$ cat src/rtl/xnor_serial_cmp_arb.sv
// xnor_serial_cmp_arb: bit-serial word-equality engine sharing one XNOR between two requesters
//
// Ports:
//   clk, rst                        clock, asynchronous active-high reset
//   req0_valid/ready/a/b            requester 0 operand handshake
//   req1_valid/ready/a/b            requester 1 operand handshake
//   res_valid/ready                 result handshake
//   res_id                          requester that owns the result
//   res_equal                       1 when the operands are identical
//   res_match_cnt                   matching bit positions (CW bits)
//   busy                            high while an operation is in RUN or DONE
//
// Optional feature: define XNOR_EARLY_EXIT_EN to stop at the first mismatching
// bit; res_match_cnt then reports the index of that first mismatch.
module xnor_serial_cmp_arb #(
    parameter int WIDTH = 8,
    localparam int CW = $clog2(WIDTH + 1)
) (
    input  logic             clk,
    input  logic             rst,
    input  logic             req0_valid,
    output logic             req0_ready,
    input  logic [WIDTH-1:0] req0_a,
    input  logic [WIDTH-1:0] req0_b,
    input  logic             req1_valid,
    output logic             req1_ready,
    input  logic [WIDTH-1:0] req1_a,
    input  logic [WIDTH-1:0] req1_b,
    output logic             res_valid,
    input  logic             res_ready,
    output logic             res_id,
    output logic             res_equal,
    output logic [CW-1:0]    res_match_cnt,
    output logic             busy
);
    typedef enum logic [1:0] {IDLE, RUN, DONE} state_t;

    state_t           state;
    state_t           state_nxt;
    logic             last_grant;
    logic             owner;
    logic [WIDTH-1:0] sa;
    logic [WIDTH-1:0] sb;
    logic [CW-1:0]    idx;
    logic [CW-1:0]    cnt;
    logic             grant_any;
    logic             grant_id;
    logic             bit_eq;
    logic             run_end;

    assign grant_any = req0_valid | req1_valid;
    // On contention the requester that did not win last time gets the grant.
    assign grant_id  = (req0_valid & req1_valid) ? ~last_grant : req1_valid;
    assign bit_eq    = ~(sa[0] ^ sb[0]);

`ifdef XNOR_EARLY_EXIT_EN
    assign run_end = (idx == CW'(WIDTH - 1)) | ~bit_eq;
`else
    assign run_end = idx == CW'(WIDTH - 1);
`endif

    always_ff @(posedge clk or posedge rst) begin
        if (rst) state <= IDLE;
        else     state <= state_nxt;
    end

    always_comb begin
        state_nxt = state;
        case (state)
            IDLE:    state_nxt = grant_any ? RUN : IDLE;
            RUN:     state_nxt = run_end ? DONE : RUN;
            DONE:    state_nxt = (res_valid & res_ready) ? IDLE : DONE;
            default: state_nxt = IDLE;
        endcase
    end

    // Ready is gated by rst so nothing is accepted while reset is held.
    always_comb begin
        busy       = state != IDLE;
        req0_ready = ~rst & (state == IDLE) & req0_valid & ~grant_id;
        req1_ready = ~rst & (state == IDLE) & req1_valid & grant_id;
    end

    always_ff @(posedge clk or posedge rst) begin
        if (rst) begin
            last_grant    <= 1'b1;
            owner         <= 1'b0;
            sa            <= '0;
            sb            <= '0;
            idx           <= '0;
            cnt           <= '0;
            res_valid     <= 1'b0;
            res_id        <= 1'b0;
            res_equal     <= 1'b0;
            res_match_cnt <= '0;
        end else begin
            case (state)
                IDLE: begin
                    if (grant_any) begin
                        sa    <= grant_id ? req1_a : req0_a;
                        sb    <= grant_id ? req1_b : req0_b;
                        cnt   <= '0;
                        idx   <= '0;
                        owner <= grant_id;
                    end
                end
                RUN: begin
                    sa  <= sa >> 1;
                    sb  <= sb >> 1;
                    idx <= idx + CW'(1);
                    cnt <= cnt + CW'(bit_eq);
                end
                DONE: begin
                    // First DONE cycle registers the result; it then holds until taken.
                    if (!res_valid) begin
                        res_valid     <= 1'b1;
                        res_id        <= owner;
                        res_match_cnt <= cnt;
                        res_equal     <= cnt == CW'(WIDTH);
                    end else if (res_ready) begin
                        res_valid  <= 1'b0;
                        last_grant <= owner;
                    end
                end
                default: ;
            endcase
        end
    end
endmodule

$ cat config.mk
export PLATFORM = asap7
export DESIGN_NAME = xnor_serial_cmp_arb
export DESIGN_NICKNAME = d
export VERILOG_FILES = /design/src/rtl/xnor_serial_cmp_arb.sv
export SDC_FILE = /design/constraint.sdc
export NUM_CORES = 1
export LEC_CHECK = 0
export BUFFER_PORTS_ARGS = -buffer_cell BUFx2_ASAP7_75t_R
export CAP_MARGIN = 20
export CORE_MARGIN = 1
export CORE_UTILIZATION = 60
export CORNER = WC
export DETAILED_ROUTE_END_ITERATION = 10
export PLACE_DENSITY = 0.95
export SLEW_MARGIN = 20
export SYNTH_ARGS = -nofsm -noshare
export SYNTH_HDL_FRONTEND = slang
export SYNTH_SLANG_ARGS = --single-unit
$ cat constraint.sdc
# times in ps, capacitances in fF
create_clock -name clk -period 710 [get_ports clk]
set_clock_uncertainty 20 [all_clocks]
set_input_delay 71 -clock clk [delete_from_list [all_inputs] [get_ports clk]]
set_output_delay 71 -clock clk [all_outputs]
set_load 1 [all_outputs]
After elaboration in Yosys (flattened, before gate mapping):

Index checks and enable logic that the tools add are counted.

* register bits: 35
* bits in latches: 0
* bits in writable memories: 0
* bits in read-only memories: 0
* input bits: 37
* word-level logic and storage cells: 55
* memories: 0

* add/subtract/negate cells: 2
* multipliers: 0
* divide/modulo/power cells: 0
* order comparisons: 0
* equality and inequality tests: 5
* shift operators: 0
* multiplexer cells: 16
* bitwise logic cells: 14
* reduce and logical (&&, ||, !) cells: 7

Operators with widths (count)
* $mux W8: 4
* $pmux W8 S2: 2
* $pmux W4 S2: 2
* $and A1 B1 Y1: 7
* $pmux W2 S3: 1
* $reduce_and A2 Y1: 3
* $not A1 Y1: 5
* $add A4 B1 Y4: 1
* $add A4 B1 Y4 const B: 1
* $eq A4 B3 Y1 const B: 1
* $eq A4 B4 Y1 const B: 1
* $mux W1: 4
* $mux W2: 2
* $mux W4: 1
* $reduce_bool A2 Y1: 2
* $reduce_and A3 Y1: 1
* $eq A2 B1 Y1 const B: 1
* $eq A2 B2 Y1 const B: 1
* $logic_not A2 Y1: 1
* $ne A2 B2 Y1 const B: 1
* $or A1 B1 Y1: 1
* $xor A1 B1 Y1: 1

Depth between registers and ports, before layout:

Gate-level depths: netlist of run 1.

* depth in word-level cells: 5
* gate-level depth with buffers: 7
* mapped depth without buffers: 4

Worst setup path before layout of run 1:

Ideal clock, no wire load.

* path type: in2out
* start: in rst
* end: out req0_ready
* arrival time: 342.2 ps
* data required time: 619.0 ps
* slack: 276.8 ps
* stages: 2
* cell sequence: INVx1 -> AND5x1

* cells in the longest elaborated chain, start to end: 4

RTL lines
* from (decl): RTL line 20 `input logic rst,`
* $not A1 Y1: RTL line 80 `req0_ready = ~rst & (state == IDLE) & req0_valid & ~grant_id;`
* $and A1 B1 Y1 (3 in series): RTL line 80
* to (decl): RTL line 22 `output logic req0_ready,`

Every way passes these cells.

Worst setup path after layout of run 1:

* start: reg last_grant
* end: out req0_ready

* cells in the longest elaborated chain, start to end: 4

RTL lines
* from (decl): RTL line 40 `logic last_grant;`
* from (signal assigned): RTL line 122 `last_grant <= owner;`
* $not A1 Y1: RTL line 53 `assign grant_id = (req0_valid & req1_valid) ? ~last_grant : req1_valid;`
* $mux W1: RTL line 53
* $not A1 Y1: RTL line 80
* $and A1 B1 Y1: RTL line 80

Every way passes these cells.

==> impl_results.md, run 1 <==
- Status: finished clean
- WL M3: 293 µm
- Nets: 320
- Worst-path clk slew: 56 ps
- CP top delay family: flip-flops
- Reg2Reg Depth: 4
- DRC viols: 0
- Post-synthesis register bit count: 35
- Leakage: 0.342 µW
- FF/Latch Area: 13.3 µm²
- Post-layout instance area: 35.8 µm²
- Routed vias/inst: 6.84
- CTS buffer count: 5
- GR Util M3: 17.6%
- Routed len/inst: 1.77 µm
- Vias in the first global route: 2042
- Register-to-register setup slack: 207 ps
- Die height: 9.06 µm
- Commonest cells post-synth: DFFASRHQNx1, AO21x1, INVx1
- # H-tree levels: 2
- Setup CP Type: reg -> out
- Number of DRC markers in iteration 0: 49
- Slew headroom: 35.6%
- Total routed wirelength: 591 µm
- Synth Instances: 202
- Max Buffers Root-to-Sink: 2
- Yosys top cell by area: DFFASRHQNx1
- CTS root buffer: BUFx2
- Top Ports: 47
- Pin count of the biggest net entering global routing: 32
- Register area share after synthesis: 44.3%
- Slew Limit Fails: 0
- CTS sink count: 35
- CP max stage delay: 178 ps
- Core area: 47.4 µm²
- Total Die Area: 82.1 µm²
- Worst Path Required: 619 ps
- M4 WL post-DR: 77 µm
- RSZ-0062 raised after global routing: false
- Fraction of layout cells with a size suffix above 1: 39.4%
- Wl on M2: 184 µm
- RR Endpoint: cnt[0]$_DFFE_PP0P_
- Row cnt: 25
- Routability cong.: 0.517
- Area Growth Syn to Fin: 19.5%
- GR Layer Usage M2: 20.2%
- Initial core utilization: 63.2%
- Overall routing resource usage: 9.19%
- Async set-or-reset flop fraction in the synthesized netlist: 100%
- Worst r2r src: state[0]$_DFF_PP0_
- CP cell instances: OAI21x1, AND5x1, BUFx2
- Total grt overflow: 0
- CTS tree: done
- Max Cap Viol: 0
- CP Launch Type: register
- Post-DP Area: 34.5 µm²
- Most used flip-flop cell after synthesis: DFFASRHQNx1
- Worst hold-check path type: in -> async
- PwrDens: 5490 mW/mm²
- Synthesized area per cell: 0.148 µm²
- Most Crowded Layer GR: M2
- # fillers: 232
- Critical Path Sink Type: primary output
- M4 Use GR: 3.26%
- Tmin final: 513 ps
- Via count: 2285
- WP data arrival: 422 ps
- Unique masters post-synth: 29
- Synthesized area: 29.9 µm²
- Synthesis warning total: 1
- Fmax: 1.95 GHz
- DRT Pass-1 Iters: 4
- Die Width: 9.06 µm
- Hpwl dp: 422 µm
- Area occupied by multi-input gates: 13.8 µm²
- Post-synth top area share: 44.3%
- Worst vdd ir: 1.57 mV
- # diodes: 0
- Port buffer count: 46
- First-pass GRT wire length: 927 µm
- Worst skew pair latency: 82 ps
- Top post-synthesis cells by area: DFFASRHQNx1, AO21x1, OAI22x1
- Count leader, synth: DFFASRHQNx1
- Bufs and invs on worst path: 1
- Final Cycle Share: 72.2%
- Worst Max-Slew Pin Slew: 206 ps
- Critical Path Fanout Max: 18
- Final setup TNS: 0 ps
- Hold violation total from the final report: 0
- Finish-stage setup viols: 0
- Post-route ant nets: 0
- Slowest CP cell: DFFASRHQNx1
-- layout by cell type (no fill, tap or decap), types with 6 or more instances in the layout --
cell type / netlist / routed
BUFx2: 6 / 59
OA211x2: 17 / 17
NOR2x1: 9 / 9
TIEHIx1: 1 / 35
OAI22x1: 14 / 14
INVx1: 19 / 18
AO21x2: 11 / 11
NAND2x1: 12 / 12
AO21x1: 24 / 24
OA21x2: 9 / 9
DFFASRHQNx1: 35 / 35
OAI21x1: 6 / 6
-- how the worst max path moves through the flow --
stage / startpoint / endpoint / slack (ps) / cells past startpoint
floorplan: rst / req0_ready / 277 / 2
global placement: state[0]$_DFF_PP0_ / cnt[0]$_DFFE_PP0P_ / 231 / 4
detailed placement: state[0]$_DFF_PP0_ / idx[3]$_DFFE_PP0P_ / 215 / 4
CTS: last_grant$_DFFE_PP1P_ / req0_ready / 201 / 3
global route: last_grant$_DFFE_PP1P_ / req0_ready / 184 / 3
finish: last_grant$_DFFE_PP1P_ / req0_ready / 197 / 3
-- kinds of logic (layout without fill, tap and decap cells) --
logic type,count (synthesis),after routing,synth area share [%]
simple gates,41,41,12.8
compound gates,86,86,32.1
flops,35,35,44.3
buf+inv,37,85,9.50
xor+xnor,2,2,1.12
other cells,1,35,0.146
-- area by class of cell --
cell class | count | share of cell area [%]
multi-input combinational | 129 | 38.5
sequential | 35 | 37.1
timing repair buffer | 56 | 11.7
tie | 35 | 4.28
tap | 50 | 4.08
inverter | 21 | 2.69
clock buffer | 5 | 1.02
clock inverter | 3 | 0.652
-- report_power, final --
| group | total, µW | switching, µW | internal, µW |
|---|---|---|---|
| clock | 23.7 | 16.5 | 7.20 |
| combinational | 86.6 | 40.7 | 45.7 |
| sequential | 86.2 | 23.2 | 62.9 |
| total | 196 | 80.3 | 116 |
-- flip-flops by register name (all words and copies together) (netlist names), 2 cells and up --
name	count
cnt	4
sa	8
res_match_cnt	4
state	2
sb	8
idx	4
-- tightest hold or removal path, cell delays in order --
cell	delay [ps]
BUFx2	23
BUFx2	26
BUFx2	28
INVx2	24
-- per-stage QoR --
stage | hold slack, ps | setup slack, ps | util [%] | std cells | total power, µW
2_1_floorplan | 59.4 | 277 | - | 236 | 164
3_3_place_gp | 62.9 | 231 | 72.8 | 318 | 168
3_5_place_dp | 64.2 | 215 | 72.8 | 318 | 170
4_1_cts | 1.58 | 201 | 74.5 | 329 | 193
5_1_grt | 10.6 | 184 | 75.5 | 334 | 203
6_report | 18.7 | 197 | 75.5 | 334 | 196
-- timing repair --
action                    CTS  global route
setup buffers               0             0
hold buffers                3             3
hold endpoints to repair    5             3
gates resized for setup     0             0
-- layer usage --
metal	vias up	share of wire (%)
M1	836	-
M2	1189	31
M3	219	50
M4	41	13
M5	0	6.1
M6	0	0
M7	-	0
Power figures use the tool's default switching activity.
==> run 2, diff against run 1 <==
- ABC_AREA: default -> 1
- CORE_UTILIZATION: 60 -> 51
- PLACE_DENSITY: 0.95 -> 0.87
- clock period: 710 -> 470 ps (I/O delays scaled with it)
==> impl_results.md, run 2 <==
- Status: finished clean
- Count leader, synth: INVx1
- Worst Path Required: 503 ps
- Max Buffers Root-to-Sink: 2
- Comb power frac: 52.5%
- Adder-cell share of the synthesized area: 0%
- Fraction of layout cells with a size suffix above 1: 37.2%
- Post-route ant nets: 0
- Total Die Area: 99.5 µm²
- Pin count of the biggest net entering global routing: 22
- Final setup TNS: 0 ps
- Via count: 2378
- Hold violation total from the final report: 0
- Nets: 404
- # H-tree levels: 2
- Critical Path Sink Type: register
- RSZ-0062 raised after global routing: false
- CTS sink count: 35
- Routed len/inst: 1.41 µm
- Worst hold-check path type: in -> reg
- Fmax: 2.22 GHz
- Setup CP Type: reg -> reg
- Slew Limit Fails: 0
- Register area share after synthesis: 40.9%
- Post-route non-filler standard cell count: 426
- Worst skew pair latency: 80 ps
- Top Ports: 47
- Row cnt: 29
- Yosys top cell by area: DFFASRHQNx1
- Area Growth Syn to Fin: 29.2%
- Fin worst setup slack: 18.7 ps
- Port buffer count: 46
- Setup Buffers After CTS: 0
- Switching pwr: 149 µW
- Synth Instances: 244
- Total routed wirelength: 602 µm
- CP Launch Type: register
- Compound-Gate Fraction of Synth Area: 20.6%
- Worst vdd ir: 1.99 mV
- Final core area utilization: 67.4%
- Number of DRC markers in iteration 0: 35
- Leakage: 0.412 µW
- # diodes: 0
- Top post-synthesis cells by area: DFFASRHQNx1, NAND2x1, NOR2x1
- Vias in the first global route: 2442
- Overall routing resource usage: 8.15%
- Cells after DPL: 379
- Largest family of logic cells by synthesized area: simple AND/OR/NAND/NOR gates
- Slew headroom: 55.5%
- Clock Power Share: 12.6%
- Final Cycle Share: 96.0%
- DRC viols: 0
- Register share of total power: 34.9%
- Die Width: 9.98 µm
- Hpwl dp: 441 µm
- Finish-stage setup viols: 0
- CP cell instances: NAND2x2, AO21x2, BUFx2, AO21x1, NAND2x2, BUFx2
- Routed vias/inst: 5.58
- CTS tree: done
- Routability cong.: 0.521
- Total grt overflow: 0
- Commonest cells post-synth: INVx1, DFFASRHQNx1, NAND2x1
- PwrDens: 8290 mW/mm²
- Unique masters post-synth: 28
- Top flop regs: sa x8, sb x8
- CTS root buffer: BUFx2
- Worst Max-Slew Pin Slew: 142 ps
- Final Power: 347 µW
- Async set-or-reset flop fraction in the synthesized netlist: 100%
- Tmin final: 451 ps
- Core area: 62.2 µm²
- Post-synthesis register bit count: 35
- CP max stage delay: 153 ps
- Synthesis warning total: 1
- DRT Pass-1 Iters: 3
- CTS buffer count: 5
- Critical Path Fanout Max: 9
- Switch share: 42.9%
- Most frequent cells in the layout: BUFx2, INVx1, DFFASRHQNx1, TIEHIx1, NAND2x1
- Slowest CP cell: DFFASRHQNx1
- Max Cap Viol: 0
- Simple-Gate Fraction of Synth Area: 27.6%
- P_int: 198 µW
- Post-synth top area share: 40.9%
- Most used flip-flop cell after synthesis: DFFASRHQNx1
- Pre-CTS WS: 56.9 ps
- Synthesized area per cell: 0.133 µm²
- Initial core utilization: 52.2%
- Commonest non-fill, non-tap cell in the layout: BUFx2
- WP data arrival: 484 ps
- Worst-path clk slew: 51 ps
- First-pass GRT wire length: 1040 µm
- Synthesized area: 32.4 µm²
- Die height: 9.98 µm
- XOR/XNOR Fraction of Synth Area: 0.989%
run 2: changes by cell type after synthesis, sizes merged, moves of 3 or more:
cell	before	now
AO21	35	22
AOI21	2	15
AOI211	3	0
BUF	16	10
INV	21	41
NAND2	12	45
NOR2	9	29
OA21	9	3
OA211	17	0
OAI21	6	21
OAI22	14	1
OR4	4	1
run 2: stage by stage:
step                      hold WS, ps  cell area, µm²
after floorplan                  36.1            33.9
after global placement           62.0            38.2
after detailed placement         63.4            38.2
after CTS                      0.0714            41.3
after global routing             1.24            41.9
final                            4.50            41.9
run 2: timing repair:
| action | in CTS | in global routing |
|---|---|---|
| setup endpoints to repair | 0 | 1 |
| hold endpoints to repair | 34 | 6 |
| resized for setup | 0 | 2 |
| hold buffers | 31 | 8 |
run 2: area by class of cell:
class                      instances  area, µm²
tie                               35       1.53
sequential                        35       13.3
timing repair buffer              92       6.77
multi-input combinational        157       15.9
clock buffer                       8      0.787
tap                               58       1.69
inverter                          41       1.92
fill                             332       20.3
run 2: worst max-delay path: cells and delay by family (launching register included):
kind | cells | cell delay [ps]
AND/OR/NAND/NOR | 2 | 50
buffers and inverters | 2 | 83
AO/OA/AOI/OAI | 2 | 116
flip-flops | 1 | 153
run 2: logic make-up (layout without fill, tap and decap cells):
group           count (synthesis)  after routing
other cells                     1             35
xor+xnor                        2              2
compound gates                 62             62
flops                          35             35
simple gates                   93             93
buf+inv                        51            141
run 2: worst paths after layout:
check / start / end / slack, ps / cells past startpoint
worst max-delay path: state[1]$_DFF_PP0_ / sa[5]$_DFFE_PP0P_ / 19 / 6
worst min-delay path: res_ready / res_valid$_DFFE_PP0P_ / 5 / 4
worst max register to register: state[1]$_DFF_PP0_ / sa[5]$_DFFE_PP0P_ / 19 / 6
worst min register to register: res_match_cnt[3]$_DFFE_PP0P_ / res_match_cnt[3]$_DFFE_PP0P_ / 61 / 1
max in group asynchronous: rst / idx[0]$_DFFE_PP0P_ / 262 / 5
min in group asynchronous: rst / state[0]$_DFF_PP0_ / 21 / 4
run 2: power by group through the flow:
stage / clock network, µW / logic, µW / registers [µW]
after global placement: 0 / 169 / 122
after CTS: 43.7 / 180 / 121
after detailed placement: 0 / 173 / 123
after floorplan: 0 / 157 / 119
after global routing: 46.3 / 192 / 123
final: 43.8 / 182 / 121
run 2: metal layers:
metal | vias up | wire, µm | share of wire (%) | global-route usage, %
M1 | 964 | - | - | -
M2 | 1243 | 188 | 31 | 14.8
M3 | 143 | 319 | 53 | 18.1
M4 | 28 | 68 | 11 | 3.82
M5 | 0 | 25 | 4.2 | 2.78
M6 | 0 | 0 | 0 | 0
M7 | - | 0 | 0 | 0
==> run 3, diff against run 2 <==
--- a/config.mk
+++ b/config.mk
@@ -9,5 +9,4 @@
 export BUFFER_PORTS_ARGS = -buffer_cell BUFx2_ASAP7_75t_R
 export CAP_MARGIN = 20
-export CORE_MARGIN = 1
 export CORE_UTILIZATION = 51
 export CORNER = WC
==> constraint.sdc (replaced) <==
# times in ps, capacitances in fF
create_clock -name clk -period 470 [get_ports clk]
set_clock_uncertainty 20 [all_clocks]
set_input_delay 23.5 -clock clk [delete_from_list [all_inputs] [get_ports clk]]
set_output_delay 23.5 -clock clk [all_outputs]
set_load 1 [all_outputs]
==> impl_results.md, run 3 (synthesis results as in run 2) <==
- Status: finished clean
- Critical Path Fanout Max: 13
- Total routed wirelength: 644 µm
- CTS sink count: 35
- Setup CP Type: reg -> reg
- WP data arrival: 503 ps
- Worst hold start: req1_a[7]
- Reg2Reg Depth: 7
- Pin count of the biggest net entering global routing: 22
- CTS tree: done
- Number of DRC markers in iteration 0: 47
- M4 WL post-DR: 59 µm
- Hpwl dp: 435 µm
- Fraction of layout cells with a size suffix above 1: 41.5%
- Wl on M2: 204 µm
- CTS buffer count: 5
- Worst Path Required: 525 ps
- Max Cap Viol: 0
- Worst vdd ir: 2.38 mV
- Final Cycle Share: 95.4%
- Worst skew pair latency: 76 ps
- Routed vias/inst: 5.52
- Critical Path Sink Type: register
- First-pass GRT wire length: 1080 µm
- Register-to-register setup slack: 22 ps
- Port buffer count: 46
- Initial core utilization: 52.2%
- Most frequent cells in the layout: BUFx2, INVx1, DFFASRHQNx1, TIEHIx1, NAND2x1
- Worst-path clk slew: 48 ps
- CP max stage delay: 150 ps
- Crit-path most repeated cell: BUFx2
- Worst hold-check path type: in -> reg
- # H-tree levels: 2
- Die Width: 9.98 µm
- DRT Pass-1 Iters: 2
- Core area: 62.2 µm²
- WL M3: 354 µm
- DRC viols: 0
- Leakage: 0.442 µW
- Total grt overflow: 0
- Commonest non-fill, non-tap cell in the layout: BUFx2
- Hold Path Sink: sa[7]$_DFFE_PP0P_
- Routability cong.: 0.516
- Row cnt: 29
- Top Ports: 47
- Nets: 431
- RR Endpoint: sa[2]$_DFFE_PP0P_
- Worst Max-Slew Pin Slew: 139 ps
- Total Die Area: 99.5 µm²
- Tmin final: 448 ps
- Overall routing resource usage: 8.54%
- CP cell instances: NAND2x2, BUFx2, OAI21x1, NOR2x1, BUFx2, OAI21x1, BUFx2
- Routed len/inst: 1.42 µm
- Slowest CP cell: DFFASRHQNx1
- Slew Limit Fails: 0
- CP Launch Type: register
- Area Growth Syn to Fin: 35.0%
- Max Buffers Root-to-Sink: 2
- Pre-CTS WS: 55.6 ps
- Vias in the first global route: 2564
- Hold violation total from the final report: 0
- Post-CTS sizing: 0
- Top flop regs: sa x8, sb x8
- Slew headroom: 56.7%
- Fmax: 2.23 GHz
- Final setup TNS: 0 ps
- Via count: 2500
- PwrDens: 8190 mW/mm²
- Fin worst setup slack: 21.7 ps
- CTS root buffer: BUFx2
- # diodes: 0
- Die height: 9.98 µm
- Worst r2r src: state[1]$_DFF_PP0_
- Post-route ant nets: 0
- Worst hold path depth: 5
- Finish-stage setup viols: 0
- RSZ-0062 raised after global routing: false
- Top Metal Used: M5
==> run 3: cell types whose count changed in the layout (fill, tap and decap cells not counted), sizes merged <==
cell / previous run / this run
BUF: 100 / 127
==> run 3: where the power goes <==
part | total, µW | switching [µW] | internal [µW]
registers | 121 | 23.3 | 98.1
clock network | 40.5 | 21.8 | 18.7
logic | 197 | 106 | 90.4
==> run 3: critical path, delay by kind of cell, from the launching register on <==
| family | cells | cell delay [ps] |
|---|---|---|
| simple gates | 2 | 83 |
| compound gates | 2 | 47 |
| flops | 1 | 150 |
| buf+inv | 3 | 143 |
==> run 3: what timing repair did <==
| action | CTS | global route |
|---|---|---|
| setup endpoints to repair | 0 | 5 |
| hold endpoints to repair | 37 | 3 |
| setup buffers | 0 | 2 |
| hold buffers | 64 | 1 |
==> run 3: worst max-delay path by stage <==
stage                  startpoint           endpoint  slack (ps)  depth (start not counted)
2_1_floorplan  state[0]$_DFF_PP0_  sb[0]$_DFFE_PP0P_         123                          7
3_3_place_gp   state[1]$_DFF_PP0_  sb[2]$_DFFE_PP0P_          66                          5
3_5_place_dp   state[1]$_DFF_PP0_  sa[5]$_DFFE_PP0P_          56                          5
4_1_cts        state[1]$_DFF_PP0_  sb[6]$_DFFE_PP0P_           6                          7
5_1_grt        state[1]$_DFF_PP0_  sa[1]$_DFFE_PP0P_           3                          7
6_report       state[1]$_DFF_PP0_  sa[2]$_DFFE_PP0P_          22                          7
==> run 3: per-stage QoR <==
step	cell area, µm²	cells	utilization [%]	total power (µW)	hold WS [ps]
after floorplan	33.9	278	-	276	12.6
after global placement	38.2	378	61.4	291	41.1
after detailed placement	38.2	378	61.4	294	43.4
after CTS	43.6	450	70.1	357	2.15
after global routing	43.8	453	70.4	374	1.49
final	43.8	453	70.4	359	5.44
==> run 3: final cells by class <==
type	instances	area (µm²)
clock buffers	8	0.714
fillers	295	18.4
inverters	41	1.92
multi-input cells	157	15.9
flip-flops and latches	35	13.3
well taps	58	1.69
tie cells	35	1.53
repair buffers	119	8.72
==> run 3: layer usage <==
layer | global-route usage, % | vias to the layer above
M4 | 3.62 | 25
M5 | 3.17 | 0
M6 | 0 | 0
M3 | 19.2 | 123
M2 | 15.4 | 1334
M7 | 0 | -
M1 | - | 1018
